===== src/rtl/uart_tx_arbiter.sv =====
// Round-robin arbiter sharing one UART transmitter between byte-stream
// requesters, with per-packet grant lock and hold timeout.
module uart_tx_arbiter #(
    parameter int unsigned N_REQ        = 4,
    parameter int unsigned HOLD_TIMEOUT = 1024
) (
    input  logic               clk_i,
    input  logic               rst_ni,
    input  logic [N_REQ-1:0]   req_valid_i,
    input  logic [8*N_REQ-1:0] req_data_i,
    input  logic [N_REQ-1:0]   req_last_i,
    output logic [N_REQ-1:0]   req_ready_o,
    output logic [N_REQ-1:0]   grant_o,
    input  logic [13:0]        divider_i,
    output logic [13:0]        divider_o,
    output logic [7:0]         tx_data_o,
    output logic               tx_start_o,
    input  logic               tx_busy_i,
    output logic               timeout_o
);

    localparam int unsigned PW = $clog2(N_REQ);
    localparam logic [15:0] CNT_MAX = 16'(HOLD_TIMEOUT - 1);

    typedef enum logic [1:0] {
        ARB,
        START,
        WAIT_DONE,
        NEXT
    } state_e;

    state_e            state_q;
    logic [PW-1:0]     ptr_q;
    logic [PW-1:0]     gidx_q;
    logic [N_REQ-1:0]  grant_q;
    logic [7:0]        data_q;
    logic              last_q;
    logic [13:0]       div_q;
    logic              start_q;
    logic              timeout_q;
    logic [15:0]       cnt_q;

    logic [PW-1:0]     cand;
    logic [PW-1:0]     win_idx;
    logic              win_any;
    logic [N_REQ-1:0]  win_oh;
    logic [PW-1:0]     sel_idx;
    logic [7:0]        sel_data;
    logic              sel_last;
    logic              accept;
    logic [PW-1:0]     ptr_d;

    // Round-robin search for the first valid requester starting at ptr
    always_comb begin
        cand    = '0;
        win_idx = '0;
        win_any = 1'b0;
        for (int j = 0; j < int'(N_REQ); j++) begin
            cand = PW'((int'(ptr_q) + j) % int'(N_REQ));
            if (!win_any && req_valid_i[cand]) begin
                win_any = 1'b1;
                win_idx = cand;
            end
        end
        win_oh = '0;
        if (win_any) begin
            win_oh[win_idx] = 1'b1;
        end
    end

    // Ready: winner in ARB, only the locked owner in NEXT, none otherwise
    always_comb begin
        req_ready_o = '0;
        case (state_q)
            ARB:     req_ready_o = win_oh;
            NEXT:    req_ready_o[gidx_q] = req_valid_i[gidx_q];
            default: req_ready_o = '0;
        endcase
    end

    // Byte/last selection from the requester being accepted
    always_comb begin
        sel_idx  = (state_q == ARB) ? win_idx : gidx_q;
        sel_data = req_data_i[{sel_idx, 3'b000} +: 8];
        sel_last = req_last_i[sel_idx];
        accept   = |(req_valid_i & req_ready_o);
        ptr_d    = PW'((int'(gidx_q) + 1) % int'(N_REQ));
    end

    // Sequencer: arbitration, start/busy handshake, packet lock and timeout
    always_ff @(posedge clk_i or negedge rst_ni) begin
        if (!rst_ni) begin
            state_q   <= ARB;
            ptr_q     <= '0;
            gidx_q    <= '0;
            grant_q   <= '0;
            data_q    <= '0;
            last_q    <= 1'b0;
            div_q     <= '0;
            start_q   <= 1'b0;
            timeout_q <= 1'b0;
            cnt_q     <= '0;
        end else begin
            timeout_q <= 1'b0;
            case (state_q)
                ARB: begin
                    if (accept) begin
                        data_q  <= sel_data;
                        last_q  <= sel_last;
                        gidx_q  <= win_idx;
                        grant_q <= win_oh;
                        div_q   <= divider_i;
                        start_q <= 1'b1;
                        state_q <= START;
                    end
                end
                START: begin
                    if (tx_busy_i) begin
                        start_q <= 1'b0;
                        state_q <= WAIT_DONE;
                    end
                end
                WAIT_DONE: begin
                    if (!tx_busy_i) begin
                        if (last_q) begin
                            grant_q <= '0;
                            ptr_q   <= ptr_d;
                            state_q <= ARB;
                        end else begin
                            cnt_q   <= '0;
                            state_q <= NEXT;
                        end
                    end
                end
                NEXT: begin
                    if (accept) begin
                        data_q  <= sel_data;
                        last_q  <= sel_last;
                        start_q <= 1'b1;
                        state_q <= START;
                    end else if (cnt_q == CNT_MAX) begin
                        grant_q   <= '0;
                        ptr_q     <= ptr_d;
                        timeout_q <= 1'b1;
                        state_q   <= ARB;
                    end else begin
                        cnt_q <= cnt_q + 16'd1;
                    end
                end
                default: state_q <= ARB;
            endcase
        end
    end

    assign grant_o    = grant_q;
    assign divider_o  = div_q;
    assign tx_data_o  = data_q;
    assign tx_start_o = start_q;
    assign timeout_o  = timeout_q;

endmodule

===== config.mk =====
export PLATFORM = ihp-sg13g2
export DESIGN_NAME = uart_tx_arbiter
export DESIGN_NICKNAME = d
export VERILOG_FILES = /design/src/rtl/uart_tx_arbiter.sv
export SDC_FILE = /design/constraint.sdc
export NUM_CORES = 1
export LEC_CHECK = 0
export BUFFER_PORTS_ARGS = -buffer_cell sg13g2_buf_2
export CAP_MARGIN = 20
export CORE_ASPECT_RATIO = 1.25
export CORE_MARGIN = 24
export CORE_UTILIZATION = 53
export DETAILED_ROUTE_END_ITERATION = 6
export PLACE_DENSITY = 0.85
export RECOVER_POWER = 25
export SLEW_MARGIN = 20
export SYNTH_ARGS = -nofsm -noshare
export SYNTH_HDL_FRONTEND = slang
export SYNTH_SLANG_ARGS = --single-unit

===== constraint.sdc =====
create_clock -name clk_i -period 2 [get_ports clk_i]
set_clock_uncertainty 0.15 [all_clocks]
set_input_delay 0.3 -clock clk_i [delete_from_list [all_inputs] [get_ports clk_i]]
set_output_delay 0.3 -clock clk_i [all_outputs]
set_load 0.02 [all_outputs]

Yosys cells after proc, flatten, opt, wreduce, memory -nomap -nowiden

Index checks and enable logic that the tools add are counted.

$add $sub $neg: 5
Order comparisons: 9
Equal/unequal tests: 14
Shifts and indexed selects: 1
Mux-type cells: 56
Bitwise logic cells: 2
Reductions and logical operators: 21

Operators with widths:

| cell                  | number |
|---|---|
| $mux 16               | 4 |
| $pmux 16 s2           | 1 |
| $shiftx 32x6->8       | 1 |
| $mux 2                | 15 |
| $mux 4                | 6 |
| $lt 2x3->1 const B    | 7 |
| $mux 1                | 17 |
| $add 16x1->16 const B | 1 |
| $eq 16x10->1 const B  | 1 |
| $ne 2x2->1 const B    | 8 |
| $bmux 1 s2            | 6 |
| $pmux 4 s3            | 1 |
| $reduce_and 5->1      | 2 |
| $and 4x4->4           | 2 |
| $pmux 2 s4            | 1 |
| $pmux 4 s2            | 1 |
| $reduce_and 6->1      | 1 |
| $logic_and 1x1->1     | 5 |
| $add 2x1->2 const B   | 2 |
| $add 2x2->2 const B   | 2 |
| $demux 1 s2           | 2 |
| $eq 2x2->1 const B    | 2 |
| $ge 2x1->1 const B    | 2 |
| $pmux 2 s2            | 1 |
| other kinds (13)      | 17 |

Register bits: 51
Bits of input ports: 57
Output and inout bits: 32
Word-level logic and storage cells: 118

Logic depth before layout (Yosys ltp)

Gate-level depths: netlist of the first run.

Depth in word-level cells: 22
Mapped depth: 10
Depth with buffers taken out: 6

Worst setup path before layout of the first run

No wires, ideal clock.

Path type: flip-flop to flip-flop
From: register gidx_q[0]
To: register cnt_q[9]
Library setup time: 0.122 ns
Arrival: 1.145 ns
Required time: 1.728 ns
Setup slack: 0.583 ns
Stages on the path, launching flop included: 7
Buffers on the path: 0
Clock period less this slack: 1.417 ns
Path through: dfrbpq_1 > mux4_1 > or2_1 > nor4_2 > nand4_1 > xor2_1 > nor2_1

Longest elaborated chain between the ends: 10
Elaborated cells on any way between the ends: 13
Those cells by class: order compare: 2; eq/ne: 1; mux: 5; bitwise: 2; reduce/logical: 3

RTL lines:

| item                                                           | RTL line | RTL |
|---|---|---|
| start, declared                                                | 34       | `logic [PW-1:0] gidx_q;` |
| start signal, assigned                                         | 110      | `gidx_q <= win_idx;` |
| $lt 2x3->1 (not written as such) or $ge 2x1->1 (tied branches) | 76       | `NEXT: req_ready_o[gidx_q] = req_valid_i[gidx_q];` |
| $logic_and 1x1->1 (not written as such)                        | 76       |  |
| $mux 1 (not written as such)                                   | 76       |  |
| $demux 1 s2                                                    | 76       |  |
| $and 4x4->4 (no line) (*)                                      | --       |  |
| $pmux 4 s2 (*)                                                 | 74       | `case (state_q)` |
| $and 4x4->4 (*)                                                | 86       | `accept = \|(req_valid_i & req_ready_o);` |
| $reduce_or 4->1 (*)                                            | 86       |  |
| $ne 2x2->1 (no line) (*)                                       | --       |  |
| $reduce_and 5->1 (no line) (*)                                 | --       |  |
| end signal, assigned                                           | 147      | `cnt_q <= cnt_q + 16'd1;` |
| end, declared                                                  | 41       | `logic [15:0] cnt_q;` |

Every way passes the cells marked *; elsewhere a longest branch is shown, timed or not. The select of a mux whose other input is x is not followed.
A chain may end at the register's enable or synchronous reset.

Final worst setup path of the first run

From: register ptr_q[1]
To: output port req_ready_o[0]

Longest elaborated chain between the ends: 18
Elaborated cells on any way between the ends: 32
Those cells by class: add/sub: 3; order compare: 2; mux: 20; reduce/logical: 7

RTL lines:

| item                                                | RTL line | RTL |
|---|---|---|
| start, declared                                     | 33       | `logic [PW-1:0] ptr_q;` |
| start signal, assigned                              | 127      | `ptr_q <= ptr_d;` |
| start signal, assigned                              | 143      | `ptr_q <= ptr_d;` |
| branches (longest 16 deep; another with $lt 2x3->1) | --       |  |
| $mux 4 (*)                                          | 66       | `if (win_any) begin` |
| $pmux 4 s2 (*)                                      | 74       |  |
| end, declared                                       | 12       | `output logic [N_REQ-1:0] req_ready_o,` |

Mark *: on every way between the ends. The select of a mux whose other input is x is not followed.

==> impl_results.md, run 1 <==
- Maximum vdd ir drop: 0.008136 V
- CTS buffer count: 9
- WHS Path Cells: 3
- Sequential-to-total area share from yosys stat: 0.4955
- Worst slew margin relative to its limit: 0.8503
- Post-synth top flop: sg13g2_dfrbpq_1
- Required @ worst endpoint: between 1.5 and 2 ns
- Number of remaining DRC errors: 0
- Total of warnings raised by yosys: 1
- Hold Worst Slack: 0.1066 ns
- Overflow left after global routing: 0
- Synthesized net count: 335
- Longest individual stage delay on the worst path: around 0.26 ns
- Max capacitance violation total: 0
- Fillers: 444
- Crit path DAT: 1.36 ns
- Worst setup path start: ptr_q[1]
- Ranking of synthesized cells by instance count: 51 x sg13g2_dfrbpq_1, 51 x sg13g2_nor2_1, 33 x sg13g2_mux2_1
- DRT antenna net count: 0
- Sort of element at the end of the critical path: primary output
- Post-layout minimum cycle time: 1.810 ns
- Final Hold Viols: 0
- Drt initial violations: ~140
- Mapped cell area: 5042 um2
- Leakage power summed over all cells: 0.2383 uW
- Number of buffers added on ports: 88
- Storage element area: 2498 um2
- Ordered cell list for the critical path: nand2_1 -> a221oi_1 -> a21oi_1 -> nor3_1 -> nand2b_1 -> buf_2
- Number of distinct library cells after synthesis: 34
- Number of buffers added to fix hold violations after cts: 0
- Final sum of negative setup slack: 0 ns
- Critical R2R Capture: tx_data_o[5]
- TritonRoute pass-1 iters: 4
- Placement-stage worst setup slack: 0.2294 ns
- Total area of multi-input combinational cells: 2357 um2
- Crit path max fanout: 7
- Run status: complete, no violations
- Setup repair after global routing missed its margin: false
- Clock-pin transition on the worst setup and hold timing paths: 0.05 ns
- Routed via count divided by cell count: 6.149
- TritonCTS clock tree: done
- Cell at the root of the clock tree: sg13g2_buf_4
- Count of antenna diodes in the layout: 0
- Latest clock arrival within the worst-skew pair: 0.23 ns
- Number of antenna violations at the first check in global routing: 0
- # clock sinks: 51
- Net total in the final layout: 442
- Y dimension of the die: 157.1 um
- Final cycle utilization of the critical path: 0.9049
- Longest Clk Path Bufs: 2
- Vias in the first global route: 2,433
- Class of the tightest hold or removal check: primary input to flop
- Number of cells produced by synthesis: 278
- Power density cells: 652.7 nW/um2
- Crit path launch type: flop
- Slew at the pin with the worst max-slew slack: 0.3753 ns
- Half-perimeter wire length after placement: around 8500 um
- Proportion of layout cells with a drive suffix above 1: 0.2706
- Die area: 21,240 um2
- Post-CTS setup buffer count: 0
- Sum of internal, switching and leakage power: around 3900 uW
- Wire length of the first global-routing pass: between 15,000 and 20,000 um
- Vias: 2,386
- Crit Path Category: flop to primary output
- Number of placement rows: 28
- Pin count of the biggest net entering global routing: 9
- Post-Synthesis Mean Instance Area: 18.14 um2
- Final core utilization: 0.6498
- Final setup vio count: 0
- Max-fanout violation count: 0
- Crit path max-delay cell type: sg13g2_dfrbpq_1
- Top area cells in the synthesized netlist: sg13g2_dfrbpq_1 50%, sg13g2_mux2_1 12%, sg13g2_nor2_1 7.3%
- Max Clock Freq: 552.5 MHz
- Setup slack after layout: 0.1901 ns
- Number of cells upsized or downsized after cts: 0
- Logic depth of the worst register-to-register path: 6
- Tap cell count: 0
- Horizontal die dimension: about 140 um
- Gp weighted congestion: 0.5636
- Number of levels in the clock H-tree: 3
- R2R setup slack: around 0.35 ns
- Final Max Tran Viols: 0
- Setup crit end: req_ready_o[0]
- Routed wire length: 10,450 um
- Core Region: 9195 um2
- Area share of the largest cell type after synthesis: 0.4955
- Effective utilization at floorplan: 0.5483
- Tot GR Track Use: 0.06808
- Cell taking the most area after synthesis: sg13g2_dfrbpq_1
- Count of pins on the block boundary: 89
- Count of state elements after synthesis: 51
- Average routed wire per standard cell: 26.93 um
- Worst reg2reg startpoint: gidx_q[0]
- Relative area change from synthesis to final layout: 18.50%
-- per-layer routing --
layer	global-route usage	wire length (um)
Metal3	0.1040	4605
Metal5	0	0
Metal4	0	155
Metal2	0.1766	5688
-- how the worst min path moves through the flow --
stage                        start  slack [ns]      endpoint
global route          divider_i[5]        0.07  divider_o[5]
finish              req_data_i[30]        0.11  tx_data_o[6]
global placement        tx_start_o        0.15    tx_start_o
CTS                 req_data_i[30]        0.09  tx_data_o[6]
detailed placement      grant_o[1]        0.15    grant_o[1]
floorplan                 cnt_q[3]        0.14      cnt_q[3]
-- cells by family after synthesis --
logic type / after synthesis / share of synthesized area
and+or+nand+nor: 131 / 0.2339
DFF: 51 / 0.4955
buffers and inverters: 16 / 0.03706
AOI/OAI and AO/OA: 32 / 0.06692
muxes: 34 / 0.1263
xor gates and xnor gates: 14 / 0.04030
-- power breakdown --
group	switching [uW]	total (uW)	internal, uW
Clock	219	393	173
Combinational	767	1440	674
Sequential	167	2070	1900
Total	1150	3900	2750
-- registers in the layout, summed over array words and instances (netlist names) --
| name | count |
|---|---|
| cnt_q | 16 |
| divider_o | 14 |
| tx_data_o | 8 |
| grant_o | 4 |
| gidx_q | 2 |
| ptr_q | 2 |
| state_q | 2 |
| last_q | 1 |
| timeout_o | 1 |
| tx_start_o | 1 |
-- cells in the final DEF, fill, tap and decap left out, drive strengths merged, types with 8 or more instances in the layout --
cell type	instances
nor2	52
nor3	21
buf	115
o21ai	11
nand3	8
inv	11
nand2	16
a21oi	9
mux2	33
dfrbpq	51
xor2	9
a21o	8
-- critical path: cells and delay by family (launching register included) --
family	cells	cell delay [ns]
buf+inv	1	0.11
compound gates	2	0.35
flops	1	0.26
simple gates	3	0.41
-- final cells by class --
type,count,area share
Inverter,6,0.005466
Timing Repair Buffer,106,0.1555
Clock buffer,9,0.02186
Multi-Input combinational cell,211,0.3945
Sequential cell,51,0.4182
Clock inverter,5,0.004555
-- per-stage QoR --
| stage | instances | area, um2 |
|---|---|---|
| 5_1_grt | 388 | 5975 |
| 3_5_place_dp | 374 | 5819 |
| 3_3_place_gp | 374 | 5819 |
| 4_1_cts | 388 | 5977 |
| 2_1_floorplan | 278 | 5042 |
| 6_report | 388 | 5975 |
Note: power is estimated with default switching activity, not from simulation.
==> run 2: changes to the inputs <==
Settings changed: CAP_MARGIN 20 to 30.
Clock period 2 ns to 1.8 ns, I/O delays scaled along.
==> run 2 against run 1 <==
Core utilization up 0.41 points. Largest cell class unchanged. Final area rose by 0.64%. First-iteration DRC count up 18%. Largest power group unchanged. Non-clock buffer count is 3 higher. Final cell count grew 0.77%. Sequential cell count is the same. Critical path depth unchanged.
==> impl_results.md, run 2 (same netlist as run 1, synthesis figures left out) <==
- Run status: complete, no violations (unchanged)
- Final setup vio count: 0 (unchanged)
- Overflow left after global routing: 0 (unchanged)
- Final sum of negative setup slack: 0 ns (unchanged)
- Critical path's top delay family: compound AO/OA/AOI/OAI gates (was simple AND/OR/NAND/NOR gates)
- Cell area after placement: 5837 um2 (was 5819 um2)
- Crit path max fanout: 7 (unchanged)
- Number of antenna violations at the first check in global routing: 0 (unchanged)
- Net total in the final layout: 445 (was 442)
- Placement-stage worst setup slack: 0.1004 ns (was 0.2294 ns)
- Core Region: 9195 um2 (unchanged)
- Wire length of the first global-routing pass: 16,810 um (was 15,960 um)
- TritonRoute pass-1 iters: 4 (unchanged)
- Setup slack after layout: 0.1200 ns (was 0.1901 ns)
- Half-perimeter wire length after placement: 8603 um (was 8523 um)
- Final Max Tran Viols: 0 (unchanged)
- Average routed wire per standard cell: 27.17 um (was 26.93 um)
- Summed area of non-filler cells in the final layout: 6013 um2 (was 5975 um2)
- Top layer used by detailed routing: Metal5 (was Metal4)
- Post-layout minimum cycle time: 1.680 ns
- Tap cell count: 0 (unchanged)
- Commonest non-fill, non-tap cell in the layout: sg13g2_buf_2 (unchanged)
- Final cycle utilization of the critical path: 0.9333
- Sum of internal, switching and leakage power: 4359 uW (was 3900 uW)
- Horizontal die dimension: 135.2 um (unchanged)
- Gp weighted congestion: 0.5507 (was 0.5636)
- Y dimension of the die: 157.1 um (unchanged)
- Register with the highest flop count: cnt_q (unchanged)
- Class of the tightest hold or removal check: primary input to flop (unchanged)
- Max Clock Freq: about 600 MHz
- Crit path max-delay cell type: sg13g2_a221oi_1 (was sg13g2_dfrbpq_1)
- Number of buffers added on ports: 88 (unchanged)
- Longest individual stage delay on the worst path: 0.24 ns (was 0.26 ns)
- Longest Clk Path Bufs: 2 (unchanged)
- DRT antenna net count: 0 (unchanged)
- Drt initial violations: 167 (was 141)
- Final core utilization: 0.6539 (was 0.6498)
- Sort of element at the end of the critical path: primary output (unchanged)
- Max capacitance violation total: 0 (unchanged)
- Cell at the root of the clock tree: sg13g2_buf_4 (unchanged)
- Detail Route Metal3 WL: 4550 um (was 4605 um)
- Latest clock arrival within the worst-skew pair: 0.24 ns (was 0.23 ns)
- Commonest non-fill, non-tap cells in the layout: 89 x sg13g2_buf_2, 51 x sg13g2_nor2_1, 50 x sg13g2_dfrbpq_1 (was 88 x sg13g2_buf_2, 51 x sg13g2_nor2_1, 51 x sg13g2_dfrbpq_1)
- Crit Path Category: flop to primary output (unchanged)
- Leakage power summed over all cells: 0.2351 uW (was 0.2383 uW)
- Number of remaining DRC errors: 0 (unchanged)
- Power density cells: 725.0 nW/um2 (was 652.7 nW/um2)
- Number of levels in the clock H-tree: 3 (unchanged)
- Metal4 Routed Length: 506 um (was 155 um)
- Ordered cell list for the critical path: nand2_1 -> a221oi_1 -> a21oi_2 -> nor3_2 -> nand2b_1 -> buf_2 (was nand2_1 -> a221oi_1 -> a21oi_1 -> nor3_1 -> nand2b_1 -> buf_2)
- Required @ worst endpoint: 1.38 ns (was 1.55 ns)
- CTS buffer count: 9 (unchanged)
- Count of antenna diodes in the layout: 0 (unchanged)
- Number of placement rows: 28 (unchanged)
- Number of flip-flops in the largest register: 16 (unchanged)
- Routed length on Metal2: 5562 um (was 5688 um)
- Final Hold Viols: 0 (unchanged)
- # clock sinks: 51 (unchanged)
- Crit path DAT: 1.26 ns (was 1.36 ns)
- Count of pins on the block boundary: 89 (unchanged)
- Relative area change from synthesis to final layout: 19.25% (was 18.50%)
- Slew at the pin with the worst max-slew slack: 0.3718 ns (was 0.3753 ns)
- TritonCTS clock tree: done (unchanged)
- Effective utilization at floorplan: 0.5483 (unchanged)
- Vias in the first global route: 2,619 (was 2,433)
- Max-fanout violation count: 0 (unchanged)
- Pin count of the biggest net entering global routing: 9 (unchanged)
- Tot GR Track Use: 0.07091 (was 0.06808)
- Worst slew margin relative to its limit: 0.8517 (was 0.8503)
- Routed wire length: 10,620 um (was 10,450 um)
- Vias: 2,441 (was 2,386)
- Clock-pin transition on the worst setup and hold timing paths: 0.05 ns (about the same)
- Buffers and inverters on the worst path: 1 (unchanged)
- Routed via count divided by cell count: 6.243 (was 6.149)
- Maximum vdd ir drop: 0.006893 V (was 0.008136 V)
- Die area: 21,240 um2 (unchanged)
- Crit path launch type: flop (unchanged)
- Proportion of layout cells with a drive suffix above 1: 0.2788 (was 0.2706)
-- run 2: worst register-to-register path: stages, from the launching register on --
cell	delay (ns)
sg13g2_dfrbpq_2	0.23
sg13g2_nand2_1	0.10
sg13g2_a221oi_1	0.24
sg13g2_a221oi_1	0.14
sg13g2_buf_2	0.16
sg13g2_buf_2	0.16
sg13g2_mux2_1	0.16
sg13g2_nor2_1	0.04
sg13g2_nor3_1	0.12
-- run 2: final timing paths --
path	from	end	slack, ns	depth (start not counted)
max in group asynchronous	rst_ni	tx_data_o[3]	0.79	3
max	ptr_q[1]	req_ready_o[0]	0.12	6
min in group asynchronous	rst_ni	tx_data_o[1]	0.20	1
min reg2reg	tx_start_o	tx_start_o	0.16	1
max reg2reg	ptr_q[1]	tx_data_o[7]	0.17	8
min	req_data_i[30]	tx_data_o[6]	0.06	3
-- run 2: per-layer routing --
| metal | GRT usage | vias up |
|---|---|---|
| Metal1 | - | 1236 |
| Metal2 | 0.1849 | 1106 |
| Metal3 | 0.1071 | 97 |
| Metal4 | 0.0006582 | 2 |
| Metal5 | 0 | - |
-- run 2: what timing repair did --
item / in CTS / in global routing
setup endpoints to repair: 0 / 4
setup buffers: 0 / 1
endpoints found under the hold margin: 0 / 0
resized for setup: 0 / 3
hold buffers: 0 / 0
-- run 2: cell type report --
cell class	count	area, um2
clock inverter	5	27.22
inverter	6	32.66
timing repair buffer	109	952.6
clock buffer	9	130.6
multi-input combinational	211	2370
fill	454	3182
sequential	51	2500
-- run 2: report_power, final --
group          internal (uW)  switching [uW]  total [uW]
logic                    760             848        1610
clock network            193             249         442
registers               2110             197        2310
-- run 2: per-stage QoR --
stage	cells	hold WS, ns
final	391	0.06199
after detailed placement	376	0.1507
after global routing	391	0.05022
after floorplan	278	0.1350
after CTS	390	0.05067
after global placement	376	0.1489
